[config.mk]
export PLATFORM = ihp-sg13g2
export DESIGN_NAME = uart_program_loader
export DESIGN_NICKNAME = d
export VERILOG_FILES = /design/src/rtl/uart_program_loader.sv
export SDC_FILE = /design/constraint.sdc
export NUM_CORES = 1
export LEC_CHECK = 0
export ABC_AREA = 1
export ABC_CLOCK_PERIOD_IN_PS = 2000
export BUFFER_PORTS_ARGS = -buffer_cell sg13g2_buf_2
export CORE_ASPECT_RATIO = 0.75
export CORE_MARGIN = 20
export CORE_UTILIZATION = 45
export DETAILED_ROUTE_END_ITERATION = 12
export PLACE_DENSITY = 0.75
export SLEW_MARGIN = 0
export SYNTH_ARGS = -nofsm -noshare
export SYNTH_HDL_FRONTEND = slang
export SYNTH_SLANG_ARGS = --single-unit
[constraint.sdc]
create_clock -name clk -period 2 [get_ports clk]
set_input_delay 0.4 -clock clk [delete_from_list [all_inputs] [get_ports clk]]
set_output_delay 0.4 -clock clk [all_outputs]
set_load 0.1 [all_outputs]
[src/rtl/uart_program_loader.sv]
`default_nettype none
// ============================================================================
// Module      : uart_program_loader
// Description : Decodes host command bytes from the UART receiver. It can
//               stream a program into instruction memory as 32-bit words,
//               start or pause the pipeline, or issue single-step pulses.
// Revision    : 1.0 - initial release
// ============================================================================
module uart_program_loader #(
    parameter int MEM_DEPTH = 256,
    parameter int TIMEOUT   = 1_000_000
) (
    input  logic        clk,
    input  logic        rst,
    input  logic        rx_valid,
    input  logic [7:0]  rx_data,
    output logic        instr_we,
    output logic [31:0] instr_addr,
    output logic [31:0] instr_data,
    output logic        load_done,
    output logic        mips_enable,
    output logic        step_pulse,
    output logic        cmd_error
);

    localparam int          c_TW       = ($clog2(TIMEOUT + 1) > 20) ? $clog2(TIMEOUT + 1) : 20;
    localparam logic [c_TW-1:0] c_TIMEOUT = c_TW'(TIMEOUT);
    localparam logic [31:0] c_LAST_IDX = 32'(MEM_DEPTH - 1);

    localparam logic [1:0]  c_S_IDLE   = 2'd0;
    localparam logic [1:0]  c_S_LOAD   = 2'd1;
    localparam logic [1:0]  c_S_RUN    = 2'd2;

    localparam logic [7:0]  c_CMD_LOAD  = 8'h4C;
    localparam logic [7:0]  c_CMD_RUN   = 8'h52;
    localparam logic [7:0]  c_CMD_STEP  = 8'h53;
    localparam logic [7:0]  c_CMD_PAUSE = 8'h50;

    logic [1:0]      r_state;
    logic [1:0]      r_byte_cnt;
    logic [31:0]     r_word;
    logic [31:0]     r_index;
    logic [c_TW-1:0] r_timer;
    logic            r_instr_we;
    logic [31:0]     r_instr_addr;
    logic [31:0]     r_instr_data;
    logic            r_load_done;
    logic            r_mips_enable;
    logic            r_step_pulse;
    logic            r_cmd_error;

    logic [31:0]     w_word_next;
    logic            w_last_word;

    assign w_word_next = {r_word[23:0], rx_data};
    // A HALT word or the final memory slot ends the program.
    assign w_last_word = (w_word_next == 32'd0) || (r_index == c_LAST_IDX);

    always_ff @(posedge clk or negedge rst) begin
        if (!rst) begin
            r_state       <= c_S_IDLE;
            r_byte_cnt    <= 2'd0;
            r_word        <= 32'd0;
            r_index       <= 32'd0;
            r_timer       <= '0;
            r_instr_we    <= 1'b0;
            r_instr_addr  <= 32'd0;
            r_instr_data  <= 32'd0;
            r_load_done   <= 1'b0;
            r_mips_enable <= 1'b0;
            r_step_pulse  <= 1'b0;
            r_cmd_error   <= 1'b0;
        end else begin
            r_instr_we   <= 1'b0;
            r_step_pulse <= 1'b0;
            r_cmd_error  <= 1'b0;
            case (r_state)
                c_S_IDLE: begin
                    if (rx_valid) begin
                        case (rx_data)
                            c_CMD_LOAD: begin
                                r_load_done  <= 1'b0;
                                r_index      <= 32'd0;
                                r_instr_addr <= 32'd0;
                                r_byte_cnt   <= 2'd0;
                                r_word       <= 32'd0;
                                r_timer      <= '0;
                                r_state      <= c_S_LOAD;
                            end
                            c_CMD_RUN: begin
                                if (r_load_done) begin
                                    r_mips_enable <= 1'b1;
                                    r_state       <= c_S_RUN;
                                end else begin
                                    r_cmd_error <= 1'b1;
                                end
                            end
                            c_CMD_STEP: begin
                                if (r_load_done) r_step_pulse <= 1'b1;
                                else             r_cmd_error  <= 1'b1;
                            end
                            default: r_cmd_error <= 1'b1;
                        endcase
                    end
                end
                c_S_LOAD: begin
                    if (rx_valid) begin
                        r_timer <= '0;
                        if (r_byte_cnt == 2'd3) begin
                            r_instr_we   <= 1'b1;
                            r_instr_addr <= r_index;
                            r_instr_data <= w_word_next;
                            r_byte_cnt   <= 2'd0;
                            r_word       <= 32'd0;
                            if (w_last_word) begin
                                r_load_done <= 1'b1;
                                r_state     <= c_S_IDLE;
                            end else begin
                                r_index <= r_index + 32'd1;
                            end
                        end else begin
                            r_word     <= w_word_next;
                            r_byte_cnt <= r_byte_cnt + 2'd1;
                        end
                    end else if (r_timer == c_TIMEOUT) begin
                        // Host went silent: drop any partial word and give up the load.
                        r_cmd_error <= 1'b1;
                        r_byte_cnt  <= 2'd0;
                        r_word      <= 32'd0;
                        r_timer     <= '0;
                        r_state     <= c_S_IDLE;
                    end else begin
                        r_timer <= r_timer + 1'b1;
                    end
                end
                c_S_RUN: begin
                    if (rx_valid && (rx_data == c_CMD_PAUSE)) begin
                        r_mips_enable <= 1'b0;
                        r_state       <= c_S_IDLE;
                    end
                end
                default: r_state <= c_S_IDLE;
            endcase
        end
    end

    assign instr_we    = r_instr_we;
    assign instr_addr  = r_instr_addr;
    assign instr_data  = r_instr_data;
    assign load_done   = r_load_done;
    assign mips_enable = r_mips_enable;
    assign step_pulse  = r_step_pulse;
    assign cmd_error   = r_cmd_error;

endmodule
`default_nettype wire

* Word-level counts from Yosys, hierarchy flattened *
Index checks and enable logic that the tools add are counted.

word-level totals
  word-level logic and storage cells = 109
  register bits after elaboration = 149
  bits of input ports = 11
  output and inout bits = 69

operators by class
  reduce and logical (&&, ||, !) cells = 15
  equality and inequality tests = 23
  add/sub/neg operators = 3
  mux-type cells = 56

operators by type and width
  operator                                        count
  two-way mux 32 bit                              7
  case mux 32 bit (2 select lines)                2
  two-way mux 20 bit                              4
  two-way mux 24 bit                              3
  case mux 24 bit (2 select lines)                1
  case mux 20 bit (2 select lines)                1
  adder 32 x 1 -> 32 bit, second input constant   1
  == test 32 x 8 -> 1 bit, second input constant  1
  == test 8 x 7 -> 1 bit, second input constant   4
  logical NOT 32 bit                              1
  two-way mux 2 bit                               11
  adder 20 x 1 -> 20 bit, second input constant   1
  == test 20 bit, second input constant           1
  two-way mux 1 bit                               20
  inequality test 2 bit, second input constant    9
  inequality test 3 bit, second input constant    5
  AND reduction 6 bit                             2
  AND reduction 5 bit                             2
  case mux 1 bit (2 select lines)                 4
  case mux 2 bit (2 select lines)                 2
  AND reduction 7 bit                             1
  case mux 2 bit (3 select lines)                 1
  AND reduction 3 bit                             2
  == test 2 bit, second input constant            2
  other kinds (8)                                 9

* Logic depth before layout (Yosys ltp) *
Gate-level depths: netlist (run 1).

  word-level depth = 6
  gate-level depth with buffers = 17
  mapped depth without buffers = 16

* Least setup slack after synthesis (run 1) *
Ideal clock, no wire load.

  kind = input port to flip-flop
  start point = in rx_data[6]
  end point = reg r_index[27]
  library setup time = 0.123 ns
  arrival time = 1.812 ns
  required time = 1.877 ns
  stages on the path = 14
  slack = 0.064 ns
  buffers on the path = 0
  cells stage by stage = inv_1 -> nor2_2 -> nand2b_1 -> nor2_1 -> nor2_1 -> nor3_2 -> nand2_1 -> nand2_2 -> nand4_1 -> nor3_2 -> nand4_1 -> nor3_2 -> nand4_1 -> a21oi_1

on the way
  word-level cells in the longest chain between the ends = 4
  elaborated cells on any way between the ends = 6
  classes of those cells = eq/ne (3); reduce/logical (3)

RTL lines
  what                                    line  text
  start, declared                         16    input logic [7:0] rx_data,
  logical NOT 32 bit                      57    assign w_last_word = (w_word_next == 32'd0) || (r_index == c_LAST_IDX);
  logical OR 1 bit                        57
  inequality test 2 bit (no source line)  -
  AND reduction 6 bit (no source line) *  -
  end signal, assigned                    119   r_index <= r_index + 32'd1;
  end, declared                           42    logic [31:0] r_index;

Every way passes the cells marked *; elsewhere a longest branch is shown, timed or not.
A chain may end at the register's enable or synchronous reset.

* Final worst setup path (run 1) *
  start point = reg r_state[1]
  end point = reg r_index[16]

on the way
  word-level cells in the longest chain between the ends = 3
  elaborated cells on any way between the ends = 10
  classes of those cells = eq/ne (6); mux (1); reduce/logical (3)

RTL lines
  what                                                                                 line  text
  start, declared                                                                      39    logic [1:0] r_state;
  start signal, assigned                                                               61    r_state <= c_S_IDLE;
  start signal, assigned                                                               88    r_state <= c_S_LOAD;
  start signal, assigned                                                               93    r_state <= c_S_RUN;
  == test 2 x 1 -> 1 bit / logical NOT 2 bit (equally long branches)                   77    case (r_state)
  inequality test 2 bit (no source line) / nonzero test 2 bit (equally long branches)  -
  AND reduction 6 bit (no source line)                                                 -

Several ways; a longest one is shown, not always the timed one.

==> run metrics, run 1 <==
status complete, but fails checks; failing checks max-fanout violations; Pwr Density 811 nW/um^2; Core Box Area 26700 um^2; WHS Endpoint r_word[5]$_DFFE_PN0P_; maxcap violations 0; GR Util All Layers 0.0735; Max Freq 537 MHz; Layout area overhead 23.4%; RR Startpoint r_state[1]$_DFFE_PN0P_; Syn Area/Cell 15.7 um^2; Primary FF master, synth dfrbpq_1; Seq/Total Area, Yosys 0.592; Area contributors post-synth dfrbpq_1, nor2_1, inv_1; critical path data required time 2230 ps; TNS Setup 0 ps; Inserted Diodes 0; initial antenna violation count 0; vias in the first global route 6073; post-synthesis cell count 785; post-layout net count 1003; post-placement setup slack -95.1 ps; Cell Area, Placed 13600 um^2; sequential share of power 0.442; crit-path max FO 6; total power 12.4 mW; DR WL/cell 23.0 um; Mapped Area 12300 um^2; Congestion Overflow GR 0; Hold Slack 272 ps; Worst-Margin Slew 310 ps; area leader, netlist dfrbpq_1; Clock power frac 0.275; first-pass GRT wire length 37300 um; CP Data Arrival Time 2090 ps; Clock Skew 14.9 ps; Hold Path Class primary input to register; Hold Startpoint rx_data[5]; Final Cycle Share 0.932; WS Path Type register to register; clock sink count 149; max-fanout violation count 1; drc violations 0; Final setup viols 0; Starting Density 0.462; Synth cell types 22; Fin. Hold Viols 0; design area 15200 um^2; share of cells above drive strength 1 0.151; final WL 23000 um; CTS tree done; switching pwr 4.05 mW; sw frac 0.328; CTS root buf buf_8; Synth Warn # 1; relative slew slack 0.876; largest net degree at the start of global routing 17; Num CTS Buffers 49; #FFs+latches synth 149; post-synth top area share 0.592; Reg2Reg Setup Slack 140 ps; num rows 37; total number of vias 5751; DRT Pass-1 Iters 4; placed cells 933; R2R Path End r_index[16]$_DFFE_PN0P_; count leader, synth dfrbpq_1; Logic pwr share 0.283; antenna-violating nets left 0; Slew Viols, Final 0; minimum clock period 1860 ps; Reg2Reg Depth 18; Tap Count 0; Core Util, Final 0.570; die width 231 um; initial drt markers 203; Clock transition at path regs 30 ps; crit path capture type register; P_int 8.31 mW; Mapped Nets 796; non-filler instance count after layout 1001; CTS Hold Buffers Added 0; number of H-tree levels 5; Startpoint Class register; peak supply drop 17800 uV; IO Pins 80; DPL Wire Length 17400 um; Hold Path Depth 3; number of port buffers 79; leakage 807 nW; via density per instance 5.75; Max Root-Sink Buffers 3; Die ar. 42400 um^2; clock latency on the worst-skew pair 370 ps; Synth top cells by count dfrbpq_1, inv_1, nor2_1; routability-driven placement congestion ratio 0.520; setup slack after layout 136 ps; Die H 183 um
[final cells by class]
cell class                      instances  area (um^2)
Fill cell                            1455        11500
Sequential cell                       149         7300
Clock buffer                           49         1500
Inverter                              137          746
Clock inverter                         11         59.9
Timing Repair Buffer                  179         1470
Multi-Input combinational cell        476         4150
[how the worst max path moves through the flow]
stage	from	to	slack, ps	cells after the start
floorplan	rx_data[6]	r_index[27]$_DFFE_PN0P_	60	14
CTS	r_index[1]$_DFFE_PN0P_	r_index[19]$_DFFE_PN0P_	160	14
detailed placement	rx_data[6]	r_index[27]$_DFFE_PN0P_	-100	15
global route	r_state[1]$_DFFE_PN0P_	r_index[16]$_DFFE_PN0P_	-7	18
global placement	rx_data[1]	r_index[26]$_DFFE_PN0P_	-1	15
finish	r_state[1]$_DFFE_PN0P_	r_index[16]$_DFFE_PN0P_	140	18
[power groups by stage]
stage	Clock (mW)	Sequential (mW)	Combinational (mW)
after floorplan	0	6.99	1.05
after global placement	0	5.47	3.46
after detailed placement	0	5.49	3.48
after CTS	3.44	5.47	3.51
after global routing	3.58	5.53	3.77
final	3.40	5.46	3.49
[worst max-delay path, cell delays in order, from the launching register on]
cell and delay, ps:
dfrbpq_1 180, inv_1 60, nand2_1 130, a21oi_1 70
nor3_2 170, nand2_1 110, nand2_2 60, nand4_1 160
buf_1 110, buf_1 70, buf_1 70, buf_1 70
buf_1 70, buf_1 60, buf_1 60, buf_1 70
nor2_1 80, nor2_1 50, nor3_1 80
[cells by family (layout without fill, tap and decap cells)]
kind of cell,Yosys count,in the layout,share of synthesized area
AND/OR/NAND/NOR,338,338,0.224
buffers and inverters,160,376,0.0740
flip-flops,149,149,0.592
AO/OA/AOI/OAI,129,129,0.0969
multiplexers,9,9,0.0132
[state kept, by name (all words and copies together) (netlist names)]
name	flops
r_byte_cnt	2
cmd_error	1
instr_we	1
instr_data	32
r_word	24
r_timer	20
load_done	1
r_state	2
mips_enable	1
instr_addr	32
r_index	32
step_pulse	1
[layout by cell type, fill, tap and decap left out, types with 6 or more instances in the layout]
cell      count
a21oi_1      46
buf_1        88
buf_16       16
buf_2        90
buf_8        33
dfrbpq_1    149
inv_1       148
mux2_1        9
nand2_1      82
nand3_1      49
nand4_1       9
nor2_1      123
nor2b_1       7
nor3_1       37
nor3_2        6
nor4_1        7
o21ai_1      77
[routing by layer]
metal | wire length [um] | GRT usage | vias up
Metal3 | 11200 | 0.132 | 73
Metal2 | 11500 | 0.166 | 2594
Metal5 | 12 | 0 | -
Metal1 | - | - | 3082
Metal4 | 310 | 0 | 2
[what timing repair did]
item	CTS	global route
setup buffers	0	8
setup endpoints to repair	0	5
gates resized for setup	0	5
No activity file was read; power rests on OpenSTA's default activity.
==> inputs of run 2 (changes only) <==
Settings changed: CELL_PAD_IN_SITES_DETAIL_PLACEMENT set to 1, CELL_PAD_IN_SITES_GLOBAL_PLACEMENT set to 1, CORE_UTILIZATION 45 to 42, PLACE_DENSITY 0.75 to 0.85.
==> run 2 against run 1 <==
Effect of this change:
- core utilization decreased by 3.0 points
- sequential share of layout area shrank 0.32 points
- clock-buffer cell count stayed put
- via count increased by 5.7%
- largest cell class unchanged
- the run still ends with max-fanout violations unresolved
==> run metrics, run 2 (synthesis gave the netlist of run 1 again) <==
Final Cycle Share 0.933; number of port buffers 79; DRT Pass-1 Iters 4; sw frac 0.341; die width 238 um; Core Box Area 28400 um^2; CTS tree done; GR Util All Layers 0.0838; crit path launch rx_data[6]; Die H 188 um; post-placement setup slack -119 ps; TNS Setup 0 ps; failing checks max-fanout violations; share of cells above drive strength 1 0.156; Metal4 wire length 500 um; Num CTS Buffers 49; Tap Count 0; total number of vias 6076; peak supply drop 14100 uV; register cell area after layout 7300 um^2; maxcap violations 0; IO Pins 80; Clock Skew 11.8 ps; sequential share of power 0.436; filler cell count 1915; Clock transition at path regs 30 ps; initial drt markers 280; vias in the first global route 6513; DR WL/cell 28.0 um; Worst-Margin Slew 319 ps; Slew Viols, Final 0; via density per instance 6.02; crit path capture type register; number of H-tree levels 5; multi-input logic area 4200 um^2; CTS Hold Buffers Added 0; Starting Density 0.434; max-fanout violation count 1; routability-driven placement congestion ratio 0.515; antenna-violating nets left 0; Hold Path Class register to register; switching pwr 4.30 mW; num rows 38; Max Root-Sink Buffers 3; first-pass GRT wire length 44500 um; RR Startpoint r_index[2]$_DFFE_PN0P_; final WL 28300 um; DPL Wire Length 19800 um; most frequent cells in the layout dfrbpq_1, inv_1, nor2_1; Die ar. 44800 um^2; WS Path Type primary input to register; WL Metal3 12200 um; critical path data required time 2240 ps; CTS root buf buf_8; largest net degree at the start of global routing 17; crit-path max FO 4; Metal2 WL 15600 um; Logic pwr share 0.287; Fin. Hold Viols 0; Congestion Overflow GR 0; Startpoint Class primary input; setup slack after layout 133 ps; Max Freq 536 MHz; leakage 804 nW; initial antenna violation count 0; Final setup viols 0; Hold Startpoint r_timer[19]$_DFFE_PN0P_; clock sink count 149; Clock power frac 0.276; P_int 8.32 mW; Pwr Density 823 nW/um^2; relative slew slack 0.873; status complete, but fails checks; minimum clock period 1870 ps; CP Data Arrival Time 2110 ps; Hold Slack 295 ps; drc violations 0; most common cell after layout, fill and taps aside dfrbpq_1; post-layout net count 1011; Inserted Diodes 0; Layout area overhead 24.3%; Core Util, Final 0.540; clock latency on the worst-skew pair 370 ps
run 2: timing repair:
item,4_1_cts,5_1_grt
gates resized for setup,0,17
endpoints found under the setup margin,0,11
setup buffers,0,5
run 2: final timing paths:
path	to	slack [ps]	depth (start not counted)
worst max register to register	r_index[19]$_DFFE_PN0P_	140	15
worst min-delay path	r_timer[19]$_DFFE_PN0P_	290	1
worst min register to register	r_timer[19]$_DFFE_PN0P_	290	1
max in group asynchronous	r_word[11]$_DFFE_PN0P_	1120	4
worst max-delay path	r_index[26]$_DFFE_PN0P_	130	17
min in group asynchronous	r_index[12]$_DFFE_PN0P_	390	2
run 2: cell type report:
cell class,instances,area share
flip-flops and latches,149,0.476
multi-input cells,476,0.274
repair buffers,187,0.0995
clock buffers,49,0.0981
inverters,137,0.0487
clock inverters,11,0.00390
run 2: power by group through the flow:
stage | sequential (mW) | combinational [mW] | clock, mW
after CTS | 5.51 | 3.63 | 3.50
after global placement | 5.49 | 3.47 | 0
after global routing | 5.57 | 3.89 | 3.67
final | 5.51 | 3.62 | 3.49
after detailed placement | 5.51 | 3.55 | 0
after floorplan | 6.99 | 1.05 | 0
run 2: per-stage QoR:
stage          total power, mW  std cells  area, um^2
5_1_grt                   13.1       1009       15300
3_5_place_dp              9.07        944       13700
2_1_floorplan             8.04        785       12300
4_1_cts                   12.6       1004       15200
3_3_place_gp              8.96        944       13700
6_report                  12.6       1009       15300
run 2: critical path, stage by stage:
cell      delay (ps)
buf_2             60
inv_1             40
nor2_2            60
nand2b_1          70
nor2_2           100
nor2_2            70
nor3_2           170
buf_2            130
nand2_2           60
nand2_2           40
nand4_1          170
nor3_2           140
nand4_1          160
nor3_2           180
nand3_1          110
nand2_1           50
nor2b_1           90
run 2: metal layers:
layer / GRT usage / up-vias / part of all wire
Metal5: 0 / - / 0.0011
Metal2: 0.213 / 2881 / 0.55
Metal3: 0.131 / 91 / 0.43
Metal4: 0 / 2 / 0.018
Metal1: - / 3102 / -
==> inputs of run 3 (changes only) <==
Settings changed: CORE_UTILIZATION 42 to 40, CTS_CLUSTER_DIAMETER set to 30, PLACE_DENSITY 0.85 to 0.82, SETUP_SLACK_MARGIN set to 0.3.
==> run 3 against run 2 <==
Effect of this change:
- the flow still finishes with violations (max-fanout violations)
- core utilization about the same
- power up 0.98%
- worst hold slack worse by 15 ps
- clock-buffer cell count unchanged
- sequential power about the same
- sequential share of layout area down 2.2 points
- critical path depth up 1
- design area up 5.1%
- largest cell class unchanged
==> run metrics, run 3 (synthesis gave the netlist of run 1 again) <==
status complete, but fails checks; failing checks max-fanout violations; minimum clock period 1780 ps; total number of vias 6195; antenna-violating nets left 0; Pwr Density 791 nW/um^2; placed cells 942; RSZ-0062 raised after global routing yes; Hold Path Class primary input to register; DR WL/cell 27.3 um; non-filler instance count after layout 1055; via density per instance 5.87; clock latency on the worst-skew pair 370 ps; Core Box Area 29900 um^2; most common cell after layout, fill and taps aside dfrbpq_1; post-layout net count 1057; Congestion Overflow GR 0; Slew Viols, Final 0; Fin. Hold Viols 0; CTS tree done; clock sink count 149; sw frac 0.336; most used cell along the critical path buf_1; die width 243 um; largest net degree at the start of global routing 17; sequential share of power 0.432; Worst-Margin Slew 304 ps; crit path launch rx_data[6]; register cell area after layout 7320 um^2; CTS Hold Buffers Added 0; Reg2Reg Depth 18; Logic pwr share 0.297; DPL Wire Length 19900 um; CTS root buf buf_8; Clock power frac 0.272; Layout area overhead 30.6%; number of port buffers 79; number of H-tree levels 5; Hold Startpoint rx_data[6]; switching pwr 4.28 mW; Inserted Diodes 0; Core Util, Final 0.540; TNS Setup 0 ps; relative slew slack 0.879; initial antenna violation count 0; crit path capture type register; WS Path Type primary input to register; R2R Path End r_index[23]$_DFFE_PN0P_; Startpoint Class primary input; Cell Area, Placed 13700 um^2; Max Root-Sink Buffers 3; most frequent cells in the layout dfrbpq_1, inv_1, buf_1; Crit path largest cell delay 240 ps; drc violations 0; post-placement setup slack -90.7 ps; initial drt markers 246; Starting Density 0.413; Clock Skew 6.51 ps; filler cell count 2022; DRT Pass-1 Iters 4; final WL 28800 um; Final Cycle Share 0.889; P_int 8.46 mW; Die ar. 46600 um^2; Num CTS Buffers 49; leakage 851 nW; vias in the first global route 6545; first-pass GRT wire length 44300 um; crit-path max FO 2; Reg2Reg Setup Slack 260 ps; Max Freq 563 MHz; setup slack after layout 223 ps; peak supply drop 29500 uV; design area 16100 um^2; num rows 39; critical path data required time 2250 ps; Critical Path Sink r_state[0]$_DFFE_PN0P_; share of cells above drive strength 1 0.237; Final setup viols 0; multi-input logic area 4380 um^2; RR Startpoint r_index[1]$_DFFE_PN0P_; Tap Count 0; CP Data Arrival Time 2030 ps; Die H 192 um; GR Util All Layers 0.0816; Clock transition at path regs 30 ps; routability-driven placement congestion ratio 0.475; max-fanout violation count 1; crit-path cells buf_16, inv_8, nor2_2, buf_1, buf_1, buf_2, buf_1, buf_1, buf_1, buf_1, nand3_1, nor4_2, nand2_2, nand2_2, nand3_1, nor3_2, o21ai_1, mux2_1; IO Pins 80; CP max-delay cell nor4_2; maxcap violations 0
[run 3: cell types whose count changed in the layout (fill, tap and decap cells not counted), moves of 11 or more]
| cell | previous run | this run |
|---|---|---|
| buf_2 | 84 | 102 |
| nor2_2 | 7 | 18 |
| nand2_2 | 5 | 20 |
| dfrbpq_1 | 148 | 137 |
| nand2_1 | 80 | 65 |
| nor2_1 | 118 | 107 |
| dfrbpq_2 | 1 | 12 |
| inv_1 | 147 | 135 |
| buf_1 | 102 | 118 |
| inv_2 | 1 | 12 |
[run 3: per-stage QoR]
step | hold slack, ps | power [mW]
CTS | 271 | 12.7
global placement | 279 | 9.01
floorplan | 263 | 8.05
finish | 279 | 12.7
detailed placement | 291 | 9.09
global route | 277 | 13.3
[run 3: layer usage]
layer / vias up / routed length [um] / GRT usage
Metal5: - / 0 / 0
Metal4: 0 / 612 / 0.0000944
Metal3: 108 / 12600 / 0.130
Metal2: 2894 / 15600 / 0.205
Metal1: 3193 / - / -
[run 3: final cells by class]
type,count,area share
inverters,137,0.0484
repair buffers,233,0.128
clock inverters,11,0.00372
clock buffers,49,0.0933
flip-flops and latches,149,0.454
multi-input cells,476,0.272
[run 3: timing repair]
item | CTS | global route
resized for setup | 34 | 73
setup buffers | 37 | 16
setup endpoints to repair | 23 | 65
pin swaps | 18 | 23
[run 3: power groups by stage]
stage | Sequential, mW | Combinational (mW) | Clock, mW
4_1_cts | 5.49 | 3.68 | 3.49
3_5_place_dp | 5.51 | 3.58 | 0
6_report | 5.50 | 3.78 | 3.46
2_1_floorplan | 6.99 | 1.06 | 0
3_3_place_gp | 5.50 | 3.51 | 0
5_1_grt | 5.57 | 4.06 | 3.64
[run 3: critical path: cells and delay by family]
family | cells | cell delay (ps)
mux | 1 | 150
buf+inv | 9 | 540
compound gates | 1 | 100
simple gates | 7 | 840
[run 3: worst min path at each step]
stage,cells past startpoint,endpoint
floorplan,1,r_timer[19]$_DFFE_PN0P_
global placement,1,r_timer[19]$_DFFE_PN0P_
detailed placement,2,instr_addr[29]$_DFFE_PN0P_
CTS,4,instr_data[6]$_DFFE_PN0P_
global route,4,r_word[6]$_DFFE_PN0P_
finish,4,instr_data[6]$_DFFE_PN0P_
